<file path="src/rtl/limn2600_pkg.sv">
// limn2600_pkg: definitions shared by the instruction-cache refill engine.
//   refill_state_e      - refill FSM states (idle / filling / done pulse / error pulse)
//   LIMN2600_LINE_WORDS - default words per cache line
//   LIMN2600_LINE_OFF_W - byte-offset width of a line built from the default
//   line_off_w()        - byte-offset width for any power-of-two line size
package limn2600_pkg;

    localparam int unsigned LIMN2600_LINE_WORDS = 4;

    // Byte offset within a line: word index bits plus the two byte-in-word bits.
    function automatic int unsigned line_off_w(input int unsigned words);
        return $clog2(words) + 2;
    endfunction

    localparam int unsigned LIMN2600_LINE_OFF_W = line_off_w(LIMN2600_LINE_WORDS);

    typedef enum logic [1:0] {
        StIdle = 2'd0,
        StFill = 2'd1,
        StDone = 2'd2,
        StErr  = 2'd3
    } refill_state_e;

endpackage

</file>
<file path="src/rtl/limn2600_icache_refill_if.sv">
// limn2600_icache_refill_if: memory-bus beat interface used by the refill engine.
//   mem_req  - beat request (master -> slave), held until mem_ack
//   mem_addr - word-aligned beat address (master -> slave)
//   mem_ack  - beat complete this cycle (slave -> master), qualified by mem_req
//   mem_data - beat data, valid with mem_ack (slave -> master)
//   mem_err  - beat failed, qualified by mem_ack (slave -> master)
// Modports: master (refill engine), slave (memory / bus model).
interface limn2600_icache_refill_if #(
    parameter int unsigned DATA_WIDTH = 32
);
    logic                  mem_req;
    logic [31:0]           mem_addr;
    logic                  mem_ack;
    logic [DATA_WIDTH-1:0] mem_data;
    logic                  mem_err;

    modport master (
        output mem_req,
        output mem_addr,
        input  mem_ack,
        input  mem_data,
        input  mem_err
    );

    modport slave (
        input  mem_req,
        input  mem_addr,
        output mem_ack,
        output mem_data,
        output mem_err
    );
endinterface

</file>
<file path="src/rtl/limn2600_refill_beat_ctr.sv">
// limn2600_refill_beat_ctr: wrapping word index and beat counter for one line refill.
//   clk, rst  - clock, asynchronous active-high reset
//   load      - start a new line: idx <= start_idx, beat count <= 0
//   start_idx - first word index of the line
//   inc       - one beat accepted: idx advances mod LINE_WORDS, count increments
//   idx       - word index of the current beat
//   last      - current beat is the LINE_WORDS-th of the line
module limn2600_refill_beat_ctr #(
    parameter int unsigned LINE_WORDS = 4,
    parameter int unsigned IDX_W      = $clog2(LINE_WORDS)
) (
    input  logic             clk,
    input  logic             rst,
    input  logic             load,
    input  logic [IDX_W-1:0] start_idx,
    input  logic             inc,
    output logic [IDX_W-1:0] idx,
    output logic             last
);

    logic [IDX_W-1:0] idx_q;
    logic [IDX_W-1:0] cnt_q;

    // LINE_WORDS is a power of two, so the natural IDX_W-bit wrap keeps idx inside the line.
    always_ff @(posedge clk or posedge rst) begin
        if (rst) begin
            idx_q <= '0;
            cnt_q <= '0;
        end else if (load) begin
            idx_q <= start_idx;
            cnt_q <= '0;
        end else if (inc) begin
            idx_q <= idx_q + IDX_W'(1);
            cnt_q <= cnt_q + IDX_W'(1);
        end
    end

    assign idx  = idx_q;
    assign last = (cnt_q == IDX_W'(LINE_WORDS - 1));

endmodule

</file>
<file path="src/rtl/limn2600_icache_refill.sv">
// limn2600_icache_refill: refill engine for the limn2600 instruction cache.
// On a fetch miss it reads a full line from the memory bus, one beat per word, writes each
// word into the cache write port one cycle after its ack, forwards the missed word to fetch
// and reports completion (fill_done) or a bus error (fill_err).
//   clk, rst               - clock, asynchronous active-high reset
//   miss_valid/addr/ready  - miss request from fetch (accepted when valid && ready)
//   crit_valid/crit_data   - one-cycle pulse carrying the missed word
//   fill_done / fill_err   - one-cycle completion / abort pulses
//   mem (master modport)   - memory bus beat interface
//   cache_we/addr/data     - cache write port
// Build option: LIMN2600_REFILL_CRITICAL_WORD_FIRST_EN - when defined the refill starts at the
// missed word and wraps around the line; otherwise it always starts at word 0.
module limn2600_icache_refill
    import limn2600_pkg::*;
#(
    parameter int unsigned DATA_WIDTH = 32,
    parameter int unsigned LINE_WORDS = LIMN2600_LINE_WORDS
) (
    input  logic                  clk,
    input  logic                  rst,
    input  logic                  miss_valid,
    input  logic [31:0]           miss_addr,
    output logic                  miss_ready,
    output logic                  crit_valid,
    output logic [DATA_WIDTH-1:0] crit_data,
    output logic                  fill_done,
    output logic                  fill_err,
    limn2600_icache_refill_if.master mem,
    output logic                  cache_we,
    output logic [31:0]           cache_addr,
    output logic [DATA_WIDTH-1:0] cache_data
);

    localparam int unsigned IDX_W = $clog2(LINE_WORDS);
    localparam int unsigned OFF_W = line_off_w(LINE_WORDS);

    refill_state_e state_q, state_d;

    logic [31-OFF_W:0]     line_q;
    logic [IDX_W-1:0]      crit_idx_q;
    logic [IDX_W-1:0]      idx;
    logic [IDX_W-1:0]      start_idx;
    logic                  last_beat;
    logic                  accept;
    logic                  beat_ok;
    logic                  beat_err;
    logic                  is_crit;

    logic                  cache_we_q;
    logic [31:0]           cache_addr_q;
    logic [DATA_WIDTH-1:0] cache_data_q;
    logic                  crit_valid_q;
    logic [DATA_WIDTH-1:0] crit_data_q;

    // Byte-in-word bits of the miss address carry no information.
    logic unused_miss_addr;
    assign unused_miss_addr = ^miss_addr[1:0];

    assign accept   = (state_q == StIdle) && miss_valid;
    assign beat_ok  = (state_q == StFill) && mem.mem_ack && !mem.mem_err;
    assign beat_err = (state_q == StFill) && mem.mem_ack && mem.mem_err;
    assign is_crit  = (idx == crit_idx_q);

`ifdef LIMN2600_REFILL_CRITICAL_WORD_FIRST_EN
    assign start_idx = miss_addr[OFF_W-1:2];
`else
    assign start_idx = '0;
`endif

    limn2600_refill_beat_ctr #(
        .LINE_WORDS (LINE_WORDS),
        .IDX_W      (IDX_W)
    ) u_beat_ctr (
        .clk       (clk),
        .rst       (rst),
        .load      (accept),
        .start_idx (start_idx),
        .inc       (beat_ok),
        .idx       (idx),
        .last      (last_beat)
    );

    // State register.
    always_ff @(posedge clk or posedge rst) begin
        if (rst) begin
            state_q <= StIdle;
        end else begin
            state_q <= state_d;
        end
    end

    // Next-state logic.
    always_comb begin
        state_d = state_q;
        unique case (state_q)
            StIdle: begin
                if (miss_valid) begin
                    state_d = StFill;
                end
            end
            StFill: begin
                if (beat_err) begin
                    state_d = StErr;
                end else if (beat_ok && last_beat) begin
                    state_d = StDone;
                end
            end
            StDone:  state_d = StIdle;
            StErr:   state_d = StIdle;
            default: state_d = StIdle;
        endcase
    end

    // FSM outputs; the beat request and address are pure functions of state, so they stay
    // stable for as long as the bus holds off its ack.
    always_comb begin
        miss_ready   = 1'b0;
        mem.mem_req  = 1'b0;
        mem.mem_addr = '0;
        fill_done    = 1'b0;
        fill_err     = 1'b0;
        unique case (state_q)
            StIdle: miss_ready = 1'b1;
            StFill: begin
                mem.mem_req  = 1'b1;
                mem.mem_addr = {line_q, idx, 2'b00};
            end
            StDone:  fill_done = 1'b1;
            StErr:   fill_err  = 1'b1;
            default: ;
        endcase
    end

    // Miss latch and registered cache write / critical-word forward.
    always_ff @(posedge clk or posedge rst) begin
        if (rst) begin
            line_q       <= '0;
            crit_idx_q   <= '0;
            cache_we_q   <= 1'b0;
            cache_addr_q <= '0;
            cache_data_q <= '0;
            crit_valid_q <= 1'b0;
            crit_data_q  <= '0;
        end else begin
            if (accept) begin
                line_q     <= miss_addr[31:OFF_W];
                crit_idx_q <= miss_addr[OFF_W-1:2];
            end
            cache_we_q   <= beat_ok;
            crit_valid_q <= beat_ok && is_crit;
            if (beat_ok) begin
                cache_addr_q <= mem.mem_addr;
                cache_data_q <= mem.mem_data;
            end
            if (beat_ok && is_crit) begin
                crit_data_q <= mem.mem_data;
            end
        end
    end

    assign cache_we   = cache_we_q;
    assign cache_addr = cache_addr_q;
    assign cache_data = cache_data_q;
    assign crit_valid = crit_valid_q;
    assign crit_data  = crit_data_q;

endmodule

</file>
<file path="src/flat_wrapper.sv">
// flat-port wrapper written by rule: the top's interface ports become plain ports
module limn2600_icache_refill_flat import limn2600_pkg::*;
#(
    parameter int unsigned DATA_WIDTH = 32,
    parameter int unsigned LINE_WORDS = LIMN2600_LINE_WORDS
)
  (clk, rst, miss_valid, miss_addr, miss_ready, crit_valid, crit_data, fill_done, fill_err, cache_we, cache_addr, cache_data, mem_mem_req, mem_mem_addr, mem_mem_ack, mem_mem_data, mem_mem_err);
  limn2600_icache_refill_if #(.DATA_WIDTH(DATA_WIDTH)) mem_i ();
  input  logic clk;
  input  logic rst;
  input  logic miss_valid;
  input  logic [31:0] miss_addr;
  output logic miss_ready;
  output logic crit_valid;
  output logic [DATA_WIDTH-1:0] crit_data;
  output logic fill_done;
  output logic fill_err;
  output logic cache_we;
  output logic [31:0] cache_addr;
  output logic [DATA_WIDTH-1:0] cache_data;
  output wire logic [$bits(mem_i.mem_req)-1:0] mem_mem_req;
  output wire logic [$bits(mem_i.mem_addr)-1:0] mem_mem_addr;
  input wire logic [$bits(mem_i.mem_ack)-1:0] mem_mem_ack;
  input wire logic [$bits(mem_i.mem_data)-1:0] mem_mem_data;
  input wire logic [$bits(mem_i.mem_err)-1:0] mem_mem_err;
  assign mem_mem_req = mem_i.mem_req;
  assign mem_mem_addr = mem_i.mem_addr;
  assign mem_i.mem_ack = mem_mem_ack;
  assign mem_i.mem_data = mem_mem_data;
  assign mem_i.mem_err = mem_mem_err;
  limn2600_icache_refill #(.DATA_WIDTH(DATA_WIDTH), .LINE_WORDS(LINE_WORDS)) u_core (.clk(clk), .rst(rst), .miss_valid(miss_valid), .miss_addr(miss_addr), .miss_ready(miss_ready), .crit_valid(crit_valid), .crit_data(crit_data), .fill_done(fill_done), .fill_err(fill_err), .mem(mem_i), .cache_we(cache_we), .cache_addr(cache_addr), .cache_data(cache_data));
endmodule
</file>
<file path="config.mk">
export PLATFORM = ihp-sg13g2
export DESIGN_NAME = limn2600_icache_refill_flat
export DESIGN_NICKNAME = d
export VERILOG_FILES = /design/src/rtl/limn2600_pkg.sv /design/src/rtl/limn2600_icache_refill_if.sv /design/src/rtl/limn2600_refill_beat_ctr.sv /design/src/rtl/limn2600_icache_refill.sv /design/src/flat_wrapper.sv
export SDC_FILE = /design/constraint.sdc
export NUM_CORES = 1
export LEC_CHECK = 0
export ABC_AREA = 1
export ABC_CLOCK_PERIOD_IN_PS = 4300
export BUFFER_PORTS_ARGS = -buffer_cell sg13g2_buf_2
export CAP_MARGIN = 10
export CELL_PAD_IN_SITES_DETAIL_PLACEMENT = 1
export CELL_PAD_IN_SITES_GLOBAL_PLACEMENT = 1
export CORE_UTILIZATION = 42
export DETAILED_ROUTE_END_ITERATION = 10
export PLACE_DENSITY_LB_ADDON = 0.12
export SYNTH_ARGS = -nofsm -noshare
export SYNTH_HDL_FRONTEND = slang
export SYNTH_SLANG_ARGS = --single-unit
</file>
<file path="constraint.sdc">
create_clock -name clk -period 4.3 [get_ports clk]
set_input_delay 0.215 -clock clk [delete_from_list [all_inputs] [get_ports clk]]
set_output_delay 0.215 -clock clk [all_outputs]
set_load 0.02 [all_outputs]
</file>
==> results of run 1 <==
==> metrics by stage <==
stage | instances | utilization, % | worst slack, ns | power, uW | instance area (um^2)
floorplan | 581 | - | 1.62 | 3360 | 9950
global placement | 806 | 51.4 | 2.21 | 3980 | 11900
detailed placement | 806 | 51.4 | 2.19 | 4030 | 11900
CTS | 859 | 58.0 | 2.17 | 5600 | 13400
global route | 859 | 58.0 | 1.94 | 5810 | 13400
finish | 859 | 58.0 | 2.23 | 5540 | 13400
==> worst register-to-register path: stages (launching register included) <==
cell and delay [ns]:
dfrbpq_1 0.22, nand2_2 0.12, nor3_1 0.44, buf_1 0.27
buf_1 0.17, buf_1 0.16, buf_1 0.20, buf_1 0.20
nand3_1 0.11, nand2_1 0.07
==> kinds of logic after synthesis <==
logic type	Yosys count	synth area share, %
AO/OA/AOI/OAI	92	8.44
other	1	0.0731
multiplexers	2	0.365
buffers and inverters	107	7.04
XOR/XNOR	4	0.585
AND/OR/NAND/NOR	240	18.4
flip-flops	132	65.1
==> cell type report <==
class | count | area share, %
flip-flops and latches | 132 | 48.2
inverters | 69 | 2.81
clock buffers | 49 | 11.2
repair buffers | 263 | 16.9
multi-input cells | 338 | 20.5
clock inverters | 4 | 0.162
tie cells | 4 | 0.216
==> final timing paths <==
kind | end | slack, ns | cells after the start
min in group asynchronous | u_core.cache_addr[6]$_DFFE_PP0P_ | 0.17 | 2
max in group asynchronous | u_core.cache_data[3]$_DFFE_PP0P_ | 2.86 | 7
min | u_core.cache_data[13]$_DFFE_PP0P_ | 0.03 | 3
min reg2reg | u_core.crit_data[27]$_DFFE_PP0P_ | 0.28 | 2
max reg2reg | u_core.crit_data[23]$_DFFE_PP0P_ | 2.23 | 9
max | u_core.crit_data[23]$_DFFE_PP0P_ | 2.23 | 9
==> sequential cells by signal, indices dropped and copies added, names as in the netlist <==
register / count
u_core.u_beat_ctr.idx: 2
u_core.u_beat_ctr.cnt_q: 2
u_core.cache_addr: 30
u_core.state_q: 2
u_core.cache_data: 32
u_core.cache_we: 1
u_core.crit_valid: 1
u_core.crit_idx_q: 2
u_core.line_q: 28
u_core.crit_data: 32
==> routing by layer <==
layer | vias up | track usage, %
Metal1 | 2472 | -
Metal2 | 2100 | 22.5
Metal3 | 17 | 13.3
Metal4 | 0 | 0
Metal5 | - | 0
==> cell usage after synthesis (all sizes together) <==
cell	number
dfrbpq	132
nand2	108
nor2	93
inv	69
a21oi	58
buf	38
nand3	35
o21ai	33
xor2	4
mux2	2
nor3	2
a21o	1
nand3b	1
nor2b	1
tielo	1
==> layout by cell type (no fill, tap or decap), types with 2 or more instances in the layout <==
cell,count
buf_2,196
dfrbpq_1,132
nand2_1,106
nor2_1,93
inv_1,72
buf_1,67
a21oi_1,58
nand3_1,35
o21ai_1,33
buf_8,33
buf_16,16
xor2_1,4
tielo,4
nand2_2,2
nor3_1,2
mux2_1,2
==> power breakdown <==
part / switching [uW] / internal, uW
sequential: 173 / 2390
clock: 451 / 1100
combinational: 902 / 523
==> results.yml, run 1 <==
status:
  status: "finished, violations left"
  violations: "max-fanout violations"
synth:
  syn-mean-instance-area_um2: 17.2
  ys_warn_count: 1
  synth_top_cell_area_share_pct: 65.1
  synth_top_area_cell: "dfrbpq_1"
  ys_ff_latch: 132
  synth_seq_area_share_pct: 65.1
  syn_inst: 578
  synth_area_mm2: 0.00993
  synth.area.top_cells: "dfrbpq_1 (65%), nand2_1 (7.7%), nor2_1 (6.8%)"
  synth_cell_types: 19
critical_path:
  crit_buf_inv: 5
  slowest_stage: "nor3_1"
  crit_path_end_kind: "flop"
  crit_type: "reg2reg"
  critical_path.startpoint: "u_core.state_q[0]$_DFFE_PP0P_"
  crit_arrival_ns: 2.31
  path_delay_family: "buffers and inverters"
  critical_path_peak_fanout: 8
  critPathMostFrequentCell: "buf_1"
  cp.required_ns: 4.54
  max_stage_delay_ns: 0.44
  start_kind: "flop"
  path_cells: "nand2_2 > nor3_1 > buf_1 > buf_1 > buf_1 > buf_1 > buf_1 > nand3_1 > nand2_1"
  r2r-start: "u_core.state_q[0]$_DFFE_PP0P_"
die:
  die_h_um: 189
  ios: 203
  core_mm2: 0.0232
  dieWidth_um: 189
  rows: 40
  initial_core_util_pct: 42.9
  taps: 0
  dieArea_mm2: 0.0356
run:
  max_cap_viol_count: 0
drt:
  route.metal4.wl_um: 76
  routed_via_density: 5.34
  firstDrtPassIters: 4
  final_antenna_net_count: 0
  metal3_wirelength_mm: 9.97
  top_layer: "Metal4"
  metal2_length_mm: 12.9
  finalWirelength_mm: 22.9
  drc_errors: 0
  drtIter0Drc: 193
  wl_per_cell_um: 26.7
  num_vias: 4589
grt:
  grt_pass1_vias: 5043
  antenna_found_initial: 0
  grt-ovfl-total: 0
  grt.total_usage_pct: 8.68
  grt_first_pass_wirelength_mm: 35.4
  grt_max_degree: 17
timing:
  maxSlewViolCount: 0
  rsz0062_at_grt: "false"
  max-slew-margin-rel_pct: 78.9
  setup_tns_ns: 0
  max_clock_freq_ghz: 0.482
  hold_viol_final: 0
  drv_fanout: 1
  hold_slack_ns: 0.0254
  fin_crit_sh_pct: 48.2
  setup_viol: 0
  max_slew.worst_pin.slew_ns: 0.528
  fin_skew_ns: 0.00615
  min_period_ns: 2.07
layout:
  antenna_cells: 0
  area_delta_synth_final_pct: 35.2
  fin_nets: 926
  seq_area_mm2: 0.00647
  n_fill_cell: 1554
  drive_above_1_share_pct: 28.9
  multi_input_area_mm2: 0.00276
clocking:
  post-cts-setup-buffers: 0
  ctsRootBufferMaster: "buf_8"
  cts_max_level: 5
  clock_latency_ns: 0.36
  cts-hold-fix-buffers: 0
  clk_pin_slew_ns: 0.03
  clock-sinks: 132
  cts_tree: "built"
  numCtsBuffers: 49
  cts_resized: 0
  cts_buffer_depth: 3
placed_design:
  gp_congestion: 0.559
  io_buffers: 196
  dp_hpwl_mm: 18.0
min_path:
  worstHoldStart: "mem_mem_data[13]"
  hp-class: "in2reg"
power_and_ir_drop:
  p_leak_uw: 0.616
  p_per_area_mw_per_mm2: 413
  vdd_drop_max_mv: 3.83
(Power assumes the default switching activity.)
==> run 2, diff against run 1 <==
- ABC_AREA: 1 -> 0
- ABC_CLOCK_PERIOD_IN_PS: 4300 -> 2100
- CORE_UTILIZATION: 42 -> 41
- clock period: 4.3 -> 2.1 ns (I/O delays scaled with it)
==> run 2 against run 1 <==
- die area fell by 1.5%
- clock power is 100% higher
- hold slack improved by 0.016 ns
- clock skew rose by 0.019 ns
- cell count shrank 21%
- first-iteration DRC count is 53% lower
- core utilization increased by 4.5 points
- highest routed layer unchanged
- the flow still finishes with violations (max-fanout violations)
- sequential share of layout area down 1.9 points
- flip-flop and latch count is the same
- combinational power rose by 120%
- register-to-register slack got worse by 1.7 ns
==> results.yml, run 2 <==
critical_path:
  cp.required_ns: 2.34
  critical_path_peak_fanout: 8
  start_kind: "flop"
  crit_arrival_ns: 1.83
  slowest_stage: "nand2_1"
  max_stage_delay_ns: 0.28
  critPathMostFrequentCell: "buf_1"
  crit_path_end_kind: "flop"
  crit_buf_inv: 3
  crit_type: "reg2reg"
  path_delay_family: "buffers and inverters"
  path_cells: "nor2b_2 > nand2_1 > buf_1 > buf_1 > buf_1 > mux2_1"
die:
  initial_core_util_pct: 42.6
  taps: 0
  core_mm2: 0.0224
  die_h_um: 187
  dieArea_mm2: 0.0351
  rows: 39
  dieWidth_um: 187
  ios: 203
layout:
  antenna_cells: 0
  layout_commonest_cell: "buf_2"
  area_delta_synth_final_pct: 46.9
  n_fill_cell: 1238
  fin_nets: 744
  seq_area_mm2: 0.00647
  drive_above_1_share_pct: 36.8
  multi_input_area_mm2: 0.00277
  final_cell_mix: "buf_2 (197), dfrbpq_1 (132), mux2_1 (123)"
synth:
  synth_cell_types: 18
  ys_warn_count: 1
  synth_top_cell_area_share_pct: 68.0
  ys_ff_latch: 132
  synth_area_mm2: 0.00951
  synthFlopType: "dfrbpq_1"
  synth.area.top_cells: "dfrbpq_1 (68%), mux2_1 (23%), and2_1 (3.3%)"
  syn_inst: 340
  syn-mean-instance-area_um2: 28.0
  synth_seq_area_share_pct: 68.0
  synth_most_common_cell: "dfrbpq_1"
  synth_top_area_cell: "dfrbpq_1"
  synth_common_cells: "dfrbpq_1 (132), mux2_1 (123), and2_1 (35)"
clocking:
  cts-hold-fix-buffers: 64
  post-cts-setup-buffers: 0
  cts_tree: "built"
  cts_buffer_depth: 3
  cts_resized: 0
  cts_max_level: 5
  clock_latency_ns: 0.37
  clk_pin_slew_ns: 0.02
  clock-sinks: 132
  ctsRootBufferMaster: "buf_8"
  numCtsBuffers: 49
timing:
  setup_viol: 0
  hold_viol_final: 0
  max_clock_freq_ghz: 0.628
  max-slew-margin-rel_pct: 88.8
  fin_skew_ns: 0.0250
  setup_tns_ns: 0
  rsz0062_at_grt: "false"
  maxSlewViolCount: 0
  fin_crit_sh_pct: 75.8
  drv_fanout: 1
  min_period_ns: 1.59
  max_slew.worst_pin.slew_ns: 0.281
power_and_ir_drop:
  vdd_drop_max_mv: 5.91
  finalPower_uw: 11900
  p_leak_uw: 0.608
  p_per_area_mw_per_mm2: 848
grt:
  grt.total_usage_pct: 8.55
  grt_first_pass_wirelength_mm: 33.9
  grt-ovfl-total: 0
  antenna_found_initial: 0
  grt_max_degree: 17
  grt_pass1_vias: 4298
drt:
  firstDrtPassIters: 4
  drtIter0Drc: 90
  num_vias: 3666
  routed_via_density: 5.42
  finalWirelength_mm: 22.3
  drc_errors: 0
  wl_per_cell_um: 32.9
  final_antenna_net_count: 0
min_path:
  hp-class: "in2reg"
placed_design:
  dp_hpwl_mm: 16.1
  io_buffers: 196
  gp_congestion: 0.554
run:
  max_cap_viol_count: 0
status:
  status: "finished, violations left"
  violations: "max-fanout violations"
-- run 2: cell count changes in the layout (fill, tap and decap cells not counted), sizes merged, moves of 32 or more --
cell and change:
mux2 +121, nand2 -103, nor2 -91, dlygate4sd3 +65, inv -65, a21oi -57, and2 +35, o21ai -32
-- run 2: worst paths after layout --
check | startpoint | to | slack, ns | depth (start not counted)
min in group asynchronous | rst | u_core.crit_data[28]$_DFFE_PP0P_ | 0.39 | 3
max reg2reg | u_core.state_q[0]$_DFFE_PP0P_ | u_core.cache_addr[27]$_DFFE_PP0P_ | 0.51 | 6
min reg2reg | u_core.cache_addr[2]$_DFFE_PP0P_ | u_core.cache_addr[2]$_DFFE_PP0P_ | 0.31 | 2
min | mem_mem_err | u_core.cache_addr[2]$_DFFE_PP0P_ | 0.04 | 4
max in group asynchronous | rst | u_core.cache_data[15]$_DFFE_PP0P_ | 0.97 | 6
max | u_core.state_q[0]$_DFFE_PP0P_ | u_core.cache_addr[27]$_DFFE_PP0P_ | 0.51 | 6
-- run 2: kinds of logic (layout without fill, tap and decap cells) --
logic type	count (synthesis)	after routing	synth area share, %
and+or+nand+nor	49	49	4.58
other	1	4	0.0763
muxes	123	123	23.5
AOI/OAI and AO/OA	2	2	0.191
xor gates and xnor gates	6	6	0.915
DFF	132	132	68.0
buffers and inverters	27	361	2.82
-- run 2: layout make-up --
class | instances | share of cell area [%]
timing repair buffer | 304 | 22.6
sequential | 132 | 46.3
inverter | 4 | 0.208
multi-input combinational | 180 | 19.8
clock inverter | 4 | 0.156
clock buffer | 49 | 10.8
tie | 4 | 0.208
-- run 2: worst register-to-register path, stage delays in order (launching register included) --
cell,delay (ns)
dfrbpq_1,0.20
nor2b_2,0.20
nand2_1,0.28
buf_1,0.22
buf_1,0.20
buf_1,0.21
mux2_1,0.17
-- run 2: where the power goes --
part	switching (uW)	internal, uW
sequential	482	5090
clock	911	2260
combinational	1550	1560
total	2940	8910
-- run 2: per-stage QoR --
| step | setup WS, ns | area (um^2) | hold slack (ns) | std cells | utilization [%] |
|---|---|---|---|---|---|
| after floorplan | 0.633 | 9540 | 0.187 | 343 | - |
| after global placement | 0.463 | 11400 | 0.260 | 559 | 50.9 |
| after detailed placement | 0.429 | 11400 | 0.269 | 559 | 50.9 |
| after CTS | 0.421 | 14000 | 0.0154 | 676 | 62.4 |
| after global routing | 0.340 | 14000 | 0.0304 | 677 | 62.5 |
| final | 0.509 | 14000 | 0.0410 | 677 | 62.5 |
-- run 2: layer usage --
| layer | up-vias | wire length, um | global-route usage [%] |
|---|---|---|---|
| Metal4 | 0 | 53 | 0 |
| Metal2 | 1711 | 12500 | 22.0 |
| Metal5 | - | 0 | 0 |
| Metal3 | 6 | 9700 | 13.2 |
| Metal1 | 1949 | - | - |
